## src/rtl/datapath_ctrl.sv

```systemverilog
// datapath_ctrl: Moore sequencer for the 8-bit register/ALU datapath.
// It accepts one instruction plus an immediate per start/busy/done handshake.
// It then steps through LOADA (two-step ops only), EXEC and DONE.
//
// state | meaning
// IDLE  | waiting for start; instr/imm captured on accept
// LOADA | tmp <= rd (XOR/AND/SHL only)
// EXEC  | single register writeback cycle (or idle for NOP/illegal)
// DONE  | one-cycle done pulse; err flags an illegal opcode
module datapath_ctrl (
  input  logic       clk,
  input  logic       reset,
  input  logic       start,
  input  logic [7:0] instr,
  input  logic [7:0] imm,
  output logic       busy,
  output logic       done,
  output logic       err,
  output logic [7:0] dp_in,
  output logic [1:0] sr,
  output logic [1:0] Rn,
  output logic       w,
  output logic [1:0] aluop,
  output logic       lt,
  output logic [2:0] tsel,
  output logic [2:0] bsel
);

  typedef enum logic [1:0] {
    IDLE  = 2'd0,
    LOADA = 2'd1,
    EXEC  = 2'd2,
    DONE  = 2'd3
  } state_t;

  localparam logic [2:0] OP_LDI = 3'b000;
  localparam logic [2:0] OP_XOR = 3'b001;
  localparam logic [2:0] OP_AND = 3'b010;
  localparam logic [2:0] OP_SHL = 3'b011;
  localparam logic [2:0] OP_MOV = 3'b100;

  state_t     state_q, state_d;
  logic [7:0] ir_q, ir_d;
  logic [7:0] imm_q, imm_d;

  logic [2:0] op;
  logic [1:0] rd, rs;
  logic       rsvd_unused;

  assign op          = ir_q[7:5];
  assign rd          = ir_q[4:3];
  assign rs          = ir_q[2:1];
  assign rsvd_unused = ir_q[0];
  assign dp_in       = imm_q;

  // Register index to B-operand select; index 0 selects the constant-zero operand.
  function automatic logic [2:0] onehot(input logic [1:0] x);
    case (x)
      2'd0:    return 3'b000;
      2'd1:    return 3'b001;
      2'd2:    return 3'b010;
      default: return 3'b100;
    endcase
  endfunction

  // State and captured instruction/immediate registers.
  always_ff @(posedge clk or posedge reset) begin
    if (reset) begin
      state_q <= IDLE;
      ir_q    <= 8'h00;
      imm_q   <= 8'h00;
    end else begin
      state_q <= state_d;
      ir_q    <= ir_d;
      imm_q   <= imm_d;
    end
  end

  // Next state and capture: instr/imm are only looked at on an IDLE accept.
  always_comb begin
    state_d = state_q;
    ir_d    = ir_q;
    imm_d   = imm_q;
    case (state_q)
      IDLE: begin
        if (start) begin
          ir_d  = instr;
          imm_d = imm;
          if (instr[7:5] == OP_XOR || instr[7:5] == OP_AND || instr[7:5] == OP_SHL)
            state_d = LOADA;
          else
            state_d = EXEC;
        end
      end
      LOADA:   state_d = EXEC;
      EXEC:    state_d = DONE;
      default: state_d = IDLE;
    endcase
  end

  // Moore control outputs decoded from state and the captured instruction.
  always_comb begin
    busy  = 1'b0;
    done  = 1'b0;
    err   = 1'b0;
    sr    = 2'b00;
    Rn    = 2'b00;
    w     = 1'b0;
    aluop = 2'b00;
    lt    = 1'b0;
    tsel  = 3'b000;
    bsel  = 3'b000;
    case (state_q)
      LOADA: begin
        busy = 1'b1;
        lt   = 1'b1;
        if (rd == 2'd0) begin
          tsel = 3'b010;
        end else begin
          bsel = onehot(rd);
          tsel = 3'b100;
        end
      end
      EXEC: begin
        busy = 1'b1;
        case (op)
          OP_LDI: begin
            sr = 2'b00;
            w  = 1'b1;
            Rn = rd;
          end
          OP_XOR, OP_AND: begin
            bsel  = onehot(rs);
            aluop = (op == OP_XOR) ? 2'b00 : 2'b01;
            sr    = 2'b01;
            w     = 1'b1;
            Rn    = rd;
          end
          OP_SHL: begin
            aluop = 2'b10;
            sr    = 2'b01;
            w     = 1'b1;
            Rn    = rd;
          end
          OP_MOV: begin
            bsel  = onehot(rs);
            aluop = 2'b11;
            sr    = 2'b01;
            w     = 1'b1;
            Rn    = rd;
          end
          default: ;
        endcase
      end
      DONE: begin
        done = 1'b1;
        err  = op[2] & op[1];
      end
      default: ;
    endcase
  end

endmodule

```

## config.mk

```make
export PLATFORM = asap7
export DESIGN_NAME = datapath_ctrl
export DESIGN_NICKNAME = d
export VERILOG_FILES = /design/src/rtl/datapath_ctrl.sv
export SDC_FILE = /design/constraint.sdc
export NUM_CORES = 1
export LEC_CHECK = 0
export ABC_AREA = 1
export BUFFER_PORTS_ARGS = -buffer_cell BUFx3_ASAP7_75t_R
export CAP_MARGIN = 20
export CORE_AREA = 1 1 6.4 6.6
export CORNER = BC
export CTS_BUF_LIST = BUFx4_ASAP7_75t_R BUFx8_ASAP7_75t_R
export CTS_CLUSTER_DIAMETER = 5
export DETAILED_ROUTE_END_ITERATION = 10
export DIE_AREA = 0 0 7.4 7.6
export PLACE_DENSITY = 0.83
export SYNTH_ARGS = -nofsm -noshare
export SYNTH_HDL_FRONTEND = slang
export SYNTH_SLANG_ARGS = --single-unit
```

## constraint.sdc

```tcl
# times in ps, capacitances in fF
create_clock -name clk -period 250 [get_ports clk]
set_clock_uncertainty 10 [all_clocks]
set_input_delay 25 -clock clk [delete_from_list [all_inputs] [get_ports clk]]
set_output_delay 25 -clock clk [all_outputs]
set_load 5 [all_outputs]
```

* Word level (Yosys, flattened, before mapping) *
Cells that the tools add are included.

cells by class
  equality and inequality tests = 15
  multiplexer cells = 23
  bitwise operators = 1
  reductions and logical operators = 12

operator list
  operator              count
  $eq A3 B2 Y1 const B  4
  $mux W3               4
  $pmux W2 S3           2
  $pmux W3 S2           2
  $mux W2               5
  $mux W1               9
  $pmux W3 S3           1
  $eq A2 B2 Y1 const B  4
  $eq A2 B1 Y1 const B  3
  $eq A3 B1 Y1 const B  2
  $logic_not A2 Y1      3
  $reduce_or A5 Y1      1
  $reduce_or A2 Y1      2
  $reduce_or A4 Y1      1
  $eq A3 B3 Y1 const B  1
  $logic_not A3 Y1      1
  $reduce_or A3 Y1      1
  $logic_or A1 B1 Y1    2
  $ne A2 B2 Y1 const B  1
  $reduce_and A2 Y1     1
  $and A1 B1 Y1         1

word-level totals
  bits in registers = 18
  input port bits = 19
  output and inout bits = 25
  word-level logic and storage cells = 54

* Logic depth before layout (Yosys ltp) *
Gate-level depths: netlist of the first run.

  depth after elaboration = 6
  depth in mapped cells = 6
  gate-level depth less buffers = 5

* Least setup slack after synthesis of the first run *
No wires, ideal clock.

  kind = reg2out
  from = register state_q[1]
  to = output Rn[0]
  arrival time = 143.1 ps
  data required time = 215.0 ps
  slack = 71.9 ps
  stages on the path, launching flop included = 5
  path buffers = 0
  cells stage by stage = DFFASRHQNx1 INVx2 NAND2x1 NOR2x2 AND2x2

on the way
  longest elaborated chain between the ends = 2

RTL lines
  what                    line  source
  from (decl)             42    state_t state_q, state_d;
  from (signal assigned)  73    state_q <= state_d;
  $eq A2 B2 Y1            113   case (state_q)
  $mux W2                 113
  to (decl)               21    output logic [1:0] Rn,

Every way passes these cells.

* Worst setup path in the final report of the first run *
  from = register state_q[0]
  to = output aluop[1]

on the way
  longest elaborated chain between the ends = 2

RTL lines
  what          line  source
  $eq A2 B2 Y1  113
  $mux W2       113
  to (decl)     23    output logic [1:0] aluop,

Every way passes these cells.

==> results.py, run 1 <==
metrics = {
    "cells_and_area": {
        "layout.filler_cells": 136,
        "number_of_nets_in_the_final_layout": 220,
        "final_design_area_no_fill_um2": 22.7,
        "final_cells": 240,
        "antenna_cells_inserted": 0,
        "synthToLayoutAreaGrowth_pct": 46.4,
        "layout-drive-gt1-share_pct": 42.5,
        "layout.cells.most_common_list": "41 x BUFx3_ASAP7_75t_R, 25 x BUFx2_ASAP7_75t_R, 20 x INVx1_ASAP7_75t_R, 20 x NOR2x1_ASAP7_75t_R",
        "final_util_pct": 78.7,
        "layout_commonest_cell": "BUFx3_ASAP7_75t_R",
    },
    "pwr": {
        "total_power_mw": 0.784,
        "irDropWorstVdd_mv": 18.6,
        "static-leakage-power_nw": 11.8,
        "power_density_over_cell_area_mw_per_mm2": 34500,
    },
    "clock_network": {
        "numCtsBuffers": 3,
        "clockBufferDepth": 2,
        "clock_pin_transition_on_the_worst_setup_and_hold_timing_paths_ps": 15,
        "post_cts.resized_instances": 0,
        "hold_buffers": 24,
        "clock_latency_ps": 38,
        "cts.repair_timing.setup_buffer_count": 0,
        "cell_chosen_for_the_clock_root": "BUFx4_ASAP7_75t_R",
        "tritoncts": "done",
        "cts_htree_levels": 1,
        "cts.sinks": 17,
    },
    "placed_design": {
        "place.port_buffers": 40,
        "placed_cells_incl_taps": 211,
        "post-dp-hpwl_um": 231,
        "post_dp_area_um2": 20.5,
        "routabilityCongestion": 0.504,
    },
    "global_route": {
        "m4_usage_pct": 2.96,
        "grt_overflow": 0,
        "groute.layer.m3.usage_pct": 13.6,
        "grt_busiest_layer": "M3",
        "via_count_of_the_first_global_routing_pass": 1194,
        "groute.usage.overall_pct": 6.81,
        "grt_start_max_net_pins": 18,
        "grt.m2_usage_pct": 13.3,
        "global_route_wire_length_before_repair_um": 495,
    },
    "worst_setup_path": {
        "critical_path.max_fanout": 9,
        "crit_required_ps": 215,
        "crit_path_start_kind": "register",
        "worst-endpoint-arrival_ps": 199,
        "critical_path_class": "reg -> out",
        "end_kind": "output pin",
    },
    "detailed_routing": {
        "routed-via-count": 1210,
        "route.antenna.remaining_nets": 0,
        "drt-vias-per-instance": 5.04,
        "detailedRoute.firstIterationViolations": 2,
        "drc": 0,
        "dr.pass1.iters": 2,
        "detail_route.wl_per_cell_um": 1.20,
        "routed_wirelength_um": 289,
    },
    "die": {
        "die-area_um2": 56.2,
        "design.core.area_um2": 28.9,
        "floorplan.initialDensity_pct": 53.8,
        "floorplan.die.height_um": 7.60,
        "die_w_um": 7.40,
        "pin_count": 44,
        "row_count": 20,
    },
    "synthesis": {
        "synth_instances": 118,
        "synth_area_per_cell_um2": 0.132,
        "synth-seq-cells": 17,
        "post_synth_instance_area_um2": 15.5,
        "synth.yosys.warnings": 1,
        "netlist-cell-type-count": 24,
        "yosysTopAreaCell": "DFFASRHQNx1_ASAP7_75t_R",
        "seq_area_frac_synth_pct": 41.5,
        "yosysTopAreaCellShare_pct": 41.5,
        "netlist_top_cells_area": "DFFASRHQNx1_ASAP7_75t_R 42%, NOR2x1_ASAP7_75t_R 11%, AOI21x1_ASAP7_75t_R 11%, INVx1_ASAP7_75t_R 5.6%, NAND2x1_ASAP7_75t_R 4.5%",
    },
    "timing": {
        "pins_over_slew_limit": 0,
        "hold_violations": 2,
        "slew_at_the_pin_with_the_worst_max_slew_slack_ps": 101,
        "post-route-min-period_ps": 234,
        "setup_violations": 0,
        "grt_setup_unrepaired": "false",
        "post-route-period-util_pct": 93.7,
        "tns_ps": 0,
        "finalHoldWorstSlack_ps": -0.233,
        "max_freq_mhz": 4270,
        "slew_headroom_pct": 68.5,
    },
    "hold_path": {
        "hold_path_class": "in -> reg",
    },
    "run": {
        "max_cap_viol_count": 0,
    },
    "outcome": {
        "failed_checks": "negative hold slack",
        "run_status": "complete, but fails checks",
    },
}
-- cell type report --
cell class,count,area [µm²],area share (%)
Timing Repair Buffer,67,5.55,24.4
Multi-Input combinational cell,72,7.39,32.5
Clock buffer,4,0.408,1.80
Sequential cell,17,6.44,28.4
Tap cell,40,1.17,5.13
Tie cell,19,0.831,3.66
Inverter,21,0.933,4.11
-- logic make-up (layout without fill, tap and decap cells) --
logic type / Yosys count / in the layout / synth area share [%]
AND/OR/NAND/NOR: 46 / 46 / 27.8
buffers and inverters: 27 / 92 / 10.3
AO/OA/AOI/OAI: 26 / 26 / 19.8
flip-flops: 17 / 17 / 41.5
other: 2 / 19 / 0.563
-- routing by layer --
metal  share of wire, %  vias up  wire length, µm
M3                   51       62              148
M4                  9.0       22               26
M6                    0        0                0
M2                   32      618               93
M1                    -      508                -
M7                    0        -                0
M5                  7.3        0               21
-- final timing paths --
check                            from       end  slack, ps  cells past startpoint
setup / recovery           state_q[0]  aluop[1]         16                      4
hold / removal                 imm[6]  dp_in[6]       -0.2                      4
setup reg to reg           state_q[0]  dp_in[7]         58                      5
hold reg to reg              dp_in[3]  dp_in[3]         30                      1
max in group asynchronous       reset   ir_q[5]        201                      3
min in group asynchronous       reset  dp_in[7]         12                      3
-- sequential cells by signal (all words and copies together) (netlist names) --
signal	cells
dp_in	8
ir_q	7
state_q	2
-- power breakdown --
part           switching [mW]  internal [mW]  leakage [nW]  total, mW
registers              0.0631          0.180          2.09      0.243
clock network          0.0312         0.0382         0.304     0.0694
logic                   0.277          0.195          9.40      0.472
-- through the flow --
stage	hold slack (ps)	setup slack [ps]
3_5_place_dp	28.2	57.3
3_3_place_gp	27.8	59.8
4_1_cts	0.0810	15.1
5_1_grt	0.330	9.29
2_1_floorplan	16.5	71.9
6_report	-0.233	15.8
-- synthesized netlist by cell type, drive strengths merged --
cell type / count
AND2: 7
AND3: 3
AO21: 1
AOI21: 14
AOI211: 2
BUF: 6
DFFASRHQN: 17
INV: 21
NAND2: 9
NOR2: 21
NOR3: 1
OA21: 3
OAI21: 6
OR2: 1
OR3: 1
OR4: 3
TIEHI: 1
TIELO: 1
-- critical path, stage by stage, from the launching register on --
cell and delay [ps]:
DFFASRHQNx1_ASAP7_75t_R 65, NAND2x1_ASAP7_75t_R 40, NOR2x2_ASAP7_75t_R 19, AND2x2_ASAP7_75t_R 19, BUFx3_ASAP7_75t_R 16
Power figures use the tool's default switching activity.
==> run 2: changes to the inputs <==
==> config.mk (replaced) <==
export PLATFORM = asap7
export DESIGN_NAME = datapath_ctrl
export DESIGN_NICKNAME = d
export VERILOG_FILES = /design/src/rtl/datapath_ctrl.sv
export SDC_FILE = /design/constraint.sdc
export NUM_CORES = 1
export LEC_CHECK = 0
export BUFFER_PORTS_ARGS = -buffer_cell BUFx3_ASAP7_75t_R
export CAP_MARGIN = 20
export CORE_AREA = 1 1 6.2 6.4
export CORNER = BC
export CTS_BUF_LIST = BUFx4_ASAP7_75t_R BUFx8_ASAP7_75t_R
export CTS_CLUSTER_DIAMETER = 5
export DETAILED_ROUTE_END_ITERATION = 10
export DIE_AREA = 0 0 7.2 7.4
export PLACE_DENSITY = 0.82
export SYNTH_ARGS = -nofsm -noshare
export SYNTH_HDL_FRONTEND = slang
export SYNTH_SLANG_ARGS = --single-unit
==> run 2 against run 1 <==
Effect of this change: the flow now finishes without violations; sequential power barely moved; cell count fell by 10%; worst setup slack improved by 8.9 ps; critical path depth did not move; core utilization fell by 2.0 points; sequential cell count did not move; clock power fell by 2%; global-route usage fell by 0.096 points; non-clock buffer count fell by 11; combinational power fell by 4.7%; hold slack improved by 2.4 ps; sequential share of layout area rose by 3.5 points.
==> results.py, run 2 <==
metrics = {
    "worst_setup_path": {
        "crit_path_start": "ir_q[7]",
        "end_kind": "output pin",
        "critical_path.max_fanout": 7,
        "crit_path_start_kind": "register",
        "critical_path_class": "reg -> out",
        "worst-endpoint-arrival_ps": 190,
        "critical_path.reg2reg.startpoint": "state_q[0]",
        "crit_required_ps": 215,
    },
    "timing": {
        "slew_headroom_pct": 67.6,
        "slew_at_the_pin_with_the_worst_max_slew_slack_ps": 104,
        "post-route-min-period_ps": 225,
        "max_freq_mhz": 4440,
        "post-route-period-util_pct": 90.1,
        "setup_violations": 0,
        "hold_violations": 0,
        "tns_ps": 0,
        "grt_setup_unrepaired": "false",
        "pins_over_slew_limit": 0,
    },
    "synthesis": {
        "postSynth.topFlopCell": "DFFASRHQNx1_ASAP7_75t_R",
        "synth.yosys.warnings": 1,
        "seq_area_frac_synth_pct": 46.4,
        "synth.cells.most_frequent": "19 x INVx1_ASAP7_75t_R, 18 x OA21x2_ASAP7_75t_R, 17 x DFFASRHQNx1_ASAP7_75t_R",
        "synth-seq-cells": 17,
        "post_synth_instance_area_um2": 13.9,
        "yosysTopAreaCellShare_pct": 46.4,
        "yosysTopAreaCell": "DFFASRHQNx1_ASAP7_75t_R",
        "netlist-cell-type-count": 22,
        "synth_area_per_cell_um2": 0.131,
        "asyncSetResetFlopFracSynth_pct": 100,
        "netlist_top_cells_area": "DFFASRHQNx1_ASAP7_75t_R 46%, OA21x2_ASAP7_75t_R 13%, NAND2x1_ASAP7_75t_R 9.4%, INVx1_ASAP7_75t_R 6.0%, AND3x1_ASAP7_75t_R 3.1%",
        "synth_instances": 106,
        "synth.most_common_cell": "INVx1_ASAP7_75t_R",
    },
    "pwr": {
        "seq_power_share_pct": 32.2,
        "static-leakage-power_nw": 10.8,
        "total_power_mw": 0.764,
        "irDropWorstVdd_mv": 17.1,
        "internal_power_mw": 0.439,
        "switching_power_share_of_the_total_pct": 42.6,
        "power.net_switching_mw": 0.325,
        "power.share.clock_pct": 8.9,
        "power.combinational.fraction_pct": 58.9,
        "power_density_over_cell_area_mw_per_mm2": 37800,
    },
    "placed_design": {
        "post-dp-hpwl_um": 205,
        "routabilityCongestion": 0.505,
        "place.port_buffers": 40,
    },
    "clock_network": {
        "cts.sinks": 17,
        "clockBufferDepth": 2,
        "cts.repair_timing.setup_buffer_count": 0,
        "clock_pin_transition_on_the_worst_setup_and_hold_timing_paths_ps": 14,
        "clock_latency_ps": 37,
        "tritoncts": "done",
        "numCtsBuffers": 3,
        "cell_chosen_for_the_clock_root": "BUFx4_ASAP7_75t_R",
        "post_cts.resized_instances": 0,
        "cts_htree_levels": 1,
    },
    "global_route": {
        "grt_overflow": 0,
        "groute.usage.overall_pct": 6.72,
        "via_count_of_the_first_global_routing_pass": 1090,
        "grt_start_max_net_pins": 31,
        "global_route_wire_length_before_repair_um": 453,
    },
    "detailed_routing": {
        "m2_length_um": 90,
        "routed-via-count": 1099,
        "route.antenna.remaining_nets": 0,
        "drc": 0,
        "dr.max_layer_used": "M5",
        "m4_wirelength_um": 33,
        "detailedRoute.firstIterationViolations": 34,
        "routed_wirelength_um": 265,
        "detail_route.wl_per_cell_um": 1.23,
        "dr.pass1.iters": 2,
        "drt-vias-per-instance": 5.11,
        "dr_wl_m3_um": 124,
    },
    "cells_and_area": {
        "layout.cells.most_common_list": "40 x BUFx3_ASAP7_75t_R, 19 x INVx1_ASAP7_75t_R, 18 x OA21x2_ASAP7_75t_R, 17 x DFFASRHQNx1_ASAP7_75t_R, 17 x TIEHIx1_ASAP7_75t_R",
        "layout-drive-gt1-share_pct": 49.7,
        "layout_commonest_cell": "BUFx3_ASAP7_75t_R",
        "largest_register_ff_count": 8,
        "antenna_cells_inserted": 0,
        "synthToLayoutAreaGrowth_pct": 45.4,
        "number_of_nets_in_the_final_layout": 197,
        "final_util_pct": 76.8,
    },
    "hold_path": {
        "hold_path_class": "in -> reg",
        "worstHoldStart": "start",
    },
    "die": {
        "row_count": 19,
        "design.core.area_um2": 26.3,
        "pin_count": 44,
        "die_w_um": 7.20,
        "die-area_um2": 53.3,
        "floorplan.initialDensity_pct": 52.8,
        "floorplan.die.height_um": 7.40,
    },
    "run": {
        "max_cap_viol_count": 0,
    },
    "outcome": {
        "run_status": "finished clean",
    },
}
## run 2: cell count changes after synthesis, sizes merged, moves of 3 or more
cell   previous run  this run
AND2              7         4
AO32              0         3
AOI21            14         1
NAND2             9        15
NOR2             21         5
OA21              3        18
OAI21             6         1
## run 2: metrics by stage
stage | hold WS (ps) | setup WS [ps] | area, µm² | instances
2_1_floorplan | 19.9 | 82.6 | 14.6 | 123
3_3_place_gp | 30.5 | 62.8 | 18.6 | 195
3_5_place_dp | 30.6 | 62.3 | 18.6 | 195
4_1_cts | 1.42 | 24.3 | 20.2 | 215
5_1_grt | 1.04 | 19.0 | 20.2 | 215
6_report | 2.21 | 24.6 | 20.2 | 215
## run 2: critical path: stages (launching register included)
cell	delay, ps
DFFASRHQNx1_ASAP7_75t_R	62
XOR2x2_ASAP7_75t_R	31
AO21x1_ASAP7_75t_R	18
AO32x1_ASAP7_75t_R	24
BUFx3_ASAP7_75t_R	17
## run 2: final timing paths
check | end | slack, ps | depth (start not counted)
hold reg to reg | dp_in[7] | 39 | 2
setup / recovery | bsel[0] | 25 | 4
max in group asynchronous | ir_q[3] | 201 | 3
hold / removal | state_q[0] | 2 | 3
setup reg to reg | ir_q[1] | 55 | 4
min in group asynchronous | dp_in[2] | 10 | 3
## run 2: timing repair
action,CTS,global route
hold endpoints to repair,24,0
setup endpoints to repair,0,0
hold buffers,16,0
## run 2: area by class of cell
| type | instances | area (µm²) |
|---|---|---|
| Sequential cell | 17 | 6.44 |
| Fill cell | 144 | 6.11 |
| Multi-Input combinational cell | 60 | 5.80 |
| Timing Repair Buffer | 56 | 4.67 |
| Tap cell | 38 | 1.11 |
| Inverter | 21 | 0.948 |
| Tie cell | 19 | 0.831 |
| Clock buffer | 4 | 0.408 |
## run 2: cell families after synthesis
group                     share of synthesized area, %
DFF                                               46.4
xor gates and xnor gates                          1.15
buffers and inverters                             11.2
AOI/OAI and AO/OA                                 19.5
other                                            0.630
and+or+nand+nor                                   21.1
## run 2: routing by layer
layer | up-vias | GRT usage (%)
M2 | 545 | 12.9
M1 | 454 | -
M4 | 21 | 3.67
M7 | - | 0
M6 | 0 | 0
M3 | 79 | 13.5
M5 | 0 | 3.10
## run 2: power groups by stage
| stage | clock network [mW] | registers [mW] | logic, mW |
|---|---|---|---|
| 3_3_place_gp | 0 | 0.248 | 0.443 |
| 4_1_cts | 0.0703 | 0.247 | 0.453 |
| 5_1_grt | 0.0730 | 0.251 | 0.468 |
| 2_1_floorplan | 0 | 0.236 | 0.350 |
| 3_5_place_dp | 0 | 0.250 | 0.446 |
| 6_report | 0.0680 | 0.246 | 0.450 |
==> run 3: changes to the inputs <==
--- a/config.mk
+++ b/config.mk
@@ -7,13 +7,14 @@
 export LEC_CHECK = 0
 export BUFFER_PORTS_ARGS = -buffer_cell BUFx3_ASAP7_75t_R
 export CAP_MARGIN = 20
-export CORE_AREA = 1 1 6.2 6.4
+export CORE_AREA = 1 1 5.8 6.9
 export CORNER = BC
 export CTS_BUF_LIST = BUFx4_ASAP7_75t_R BUFx8_ASAP7_75t_R
 export CTS_CLUSTER_DIAMETER = 5
+export CTS_CLUSTER_SIZE = 10
 export DETAILED_ROUTE_END_ITERATION = 10
-export DIE_AREA = 0 0 7.2 7.4
-export PLACE_DENSITY = 0.82
+export DIE_AREA = 0 0 6.8 7.9
+export PLACE_DENSITY = 0.81
 export SYNTH_ARGS = -nofsm -noshare
 export SYNTH_HDL_FRONTEND = slang
 export SYNTH_SLANG_ARGS = --single-unit
==> run 3 against run 2 <==
Effect of this change: clock power is 1% higher; combinational power hardly changed; count of clock-buffer cells in the layout is the same; sequential cell count did not move; first-iteration DRC count is the same; die area rose by 0.83%; fmax decreased by 0.34%.
==> results.py, run 3 (synthesis results as in run 2) <==
metrics = {
    "timing": {
        "tns_ps": 0,
        "max_freq_mhz": 4420,
        "grt_setup_unrepaired": "false",
        "hold_violations": 0,
        "pins_over_slew_limit": 0,
        "post-route-min-period_ps": 226,
        "setup_violations": 0,
        "post-route-period-util_pct": 90.5,
        "slew_headroom_pct": 67.3,
        "slew_at_the_pin_with_the_worst_max_slew_slack_ps": 105,
    },
    "die": {
        "design.core.area_um2": 26.9,
        "die_w_um": 6.80,
        "die-area_um2": 53.7,
        "floorplan.initialDensity_pct": 51.6,
        "floorplan.die.height_um": 7.90,
        "pin_count": 44,
        "row_count": 21,
    },
    "clock_network": {
        "tritoncts": "done",
        "cts_htree_levels": 1,
        "cell_chosen_for_the_clock_root": "BUFx4_ASAP7_75t_R",
        "numCtsBuffers": 3,
        "cts.repair_timing.setup_buffer_count": 0,
        "hold_buffers": 16,
        "clock_latency_ps": 37,
        "post_cts.resized_instances": 0,
        "cts.sinks": 17,
        "clockBufferDepth": 2,
        "clock_pin_transition_on_the_worst_setup_and_hold_timing_paths_ps": 14,
    },
    "placed_design": {
        "place.port_buffers": 40,
        "post-dp-hpwl_um": 206,
        "routabilityCongestion": 0.494,
        "placed_cells_incl_taps": 199,
    },
    "cells_and_area": {
        "number_of_nets_in_the_final_layout": 197,
        "layout.cells.most_common_list": "40 x BUFx3_ASAP7_75t_R, 19 x INVx1_ASAP7_75t_R, 18 x OA21x2_ASAP7_75t_R, 17 x DFFASRHQNx1_ASAP7_75t_R, 17 x TIEHIx1_ASAP7_75t_R",
        "largest_register_ff_count": 8,
        "synthToLayoutAreaGrowth_pct": 46.3,
        "layout-drive-gt1-share_pct": 49.7,
        "final_util_pct": 75.4,
        "final_cells": 219,
        "layout_commonest_cell": "BUFx3_ASAP7_75t_R",
        "antenna_cells_inserted": 0,
    },
    "outcome": {
        "run_status": "finished clean",
    },
    "worst_setup_path": {
        "critical-path-slowest-cell": "DFFASRHQNx1_ASAP7_75t_R",
        "critical_path_class": "reg -> out",
        "end_kind": "output pin",
        "cp_cell_sequence": "XOR2x2, AO21x1, AO32x1, BUFx3",
        "path_delay_family": "flip-flops",
        "worst_path_largest_cell_delay_ps": 62,
        "critical_path.max_fanout": 7,
        "crit_path_start_kind": "register",
        "crit_required_ps": 215,
        "worst-endpoint-arrival_ps": 191,
        "crit_buf_inv": 1,
    },
    "run": {
        "max_cap_viol_count": 0,
    },
    "global_route": {
        "grt_overflow": 0,
        "via_count_of_the_first_global_routing_pass": 1120,
        "global_route_wire_length_before_repair_um": 464,
        "groute.usage.overall_pct": 6.79,
        "grt_start_max_net_pins": 31,
    },
    "detailed_routing": {
        "dr.pass1.iters": 2,
        "m2_length_um": 82,
        "routed_wirelength_um": 271,
        "detailedRoute.firstIterationViolations": 34,
        "detail_route.wl_per_cell_um": 1.24,
        "dr_wl_m3_um": 133,
        "drc": 0,
        "route.antenna.remaining_nets": 0,
        "routed-via-count": 1107,
        "drt-vias-per-instance": 5.05,
        "m4_wirelength_um": 35,
    },
    "pwr": {
        "irDropWorstVdd_mv": 15.7,
        "power_density_over_cell_area_mw_per_mm2": 37700,
        "static-leakage-power_nw": 10.8,
    },
    "hold_path": {
        "hold_path_class": "in -> reg",
    },
}
==> run 3: worst register-to-register path, stage by stage, from the launching register on <==
cell and delay [ps]:
DFFASRHQNx1_ASAP7_75t_R 57, INVx2_ASAP7_75t_R 11, OR3x2_ASAP7_75t_R 60, NAND2x1_ASAP7_75t_R 25, OA21x2_ASAP7_75t_R 18
==> run 3: path summary, 6_finish.rpt <==
kind                       startpoint       end  slack, ps  depth (start not counted)
setup / recovery              ir_q[7]   bsel[0]         24                          4
hold / removal                 imm[1]  dp_in[1]          2                          3
setup reg to reg           state_q[1]   ir_q[1]         57                          4
hold reg to reg              dp_in[3]  dp_in[3]         39                          2
max in group asynchronous       reset  dp_in[2]        201                          3
min in group asynchronous       reset  dp_in[3]         11                          3
==> run 3: power by group <==
group,switching [mW],internal [mW]
sequential,0.0654,0.182
combinational,0.232,0.219
clock,0.0306,0.0382
total,0.328,0.439
==> run 3: layer usage <==
metal  GRT usage (%)  part of all wire (%)  vias to the layer above
M2              12.7                    30                      563
M5              3.17                   7.4                        0
M3              13.8                    49                       69
M4              3.78                    13                       21
M6                 0                     0                        0
M1                 -                     -                      454
M7                 0                     0                        -
==> run 3: area by class of cell <==
cell class / count / area [µm²]
Tie cell: 19 / 0.831
Tap cell: 42 / 1.22
Fill cell: 154 / 6.62
Multi-Input combinational cell: 60 / 5.80
Sequential cell: 17 / 6.44
Inverter: 21 / 0.948
Clock buffer: 4 / 0.408
Timing Repair Buffer: 56 / 4.67
==> run 3: through the flow <==
stage          hold slack [ps]  total power, mW  setup slack (ps)  area [µm²]
6_report                  1.79            0.767              23.9        20.3
5_1_grt                  0.883            0.794              18.8        20.3
4_1_cts                   1.67            0.772              24.5        20.3
3_5_place_dp              30.6            0.697              62.0        18.7
3_3_place_gp              30.5            0.691              63.0        18.7
2_1_floorplan             19.9            0.586              82.6        14.6
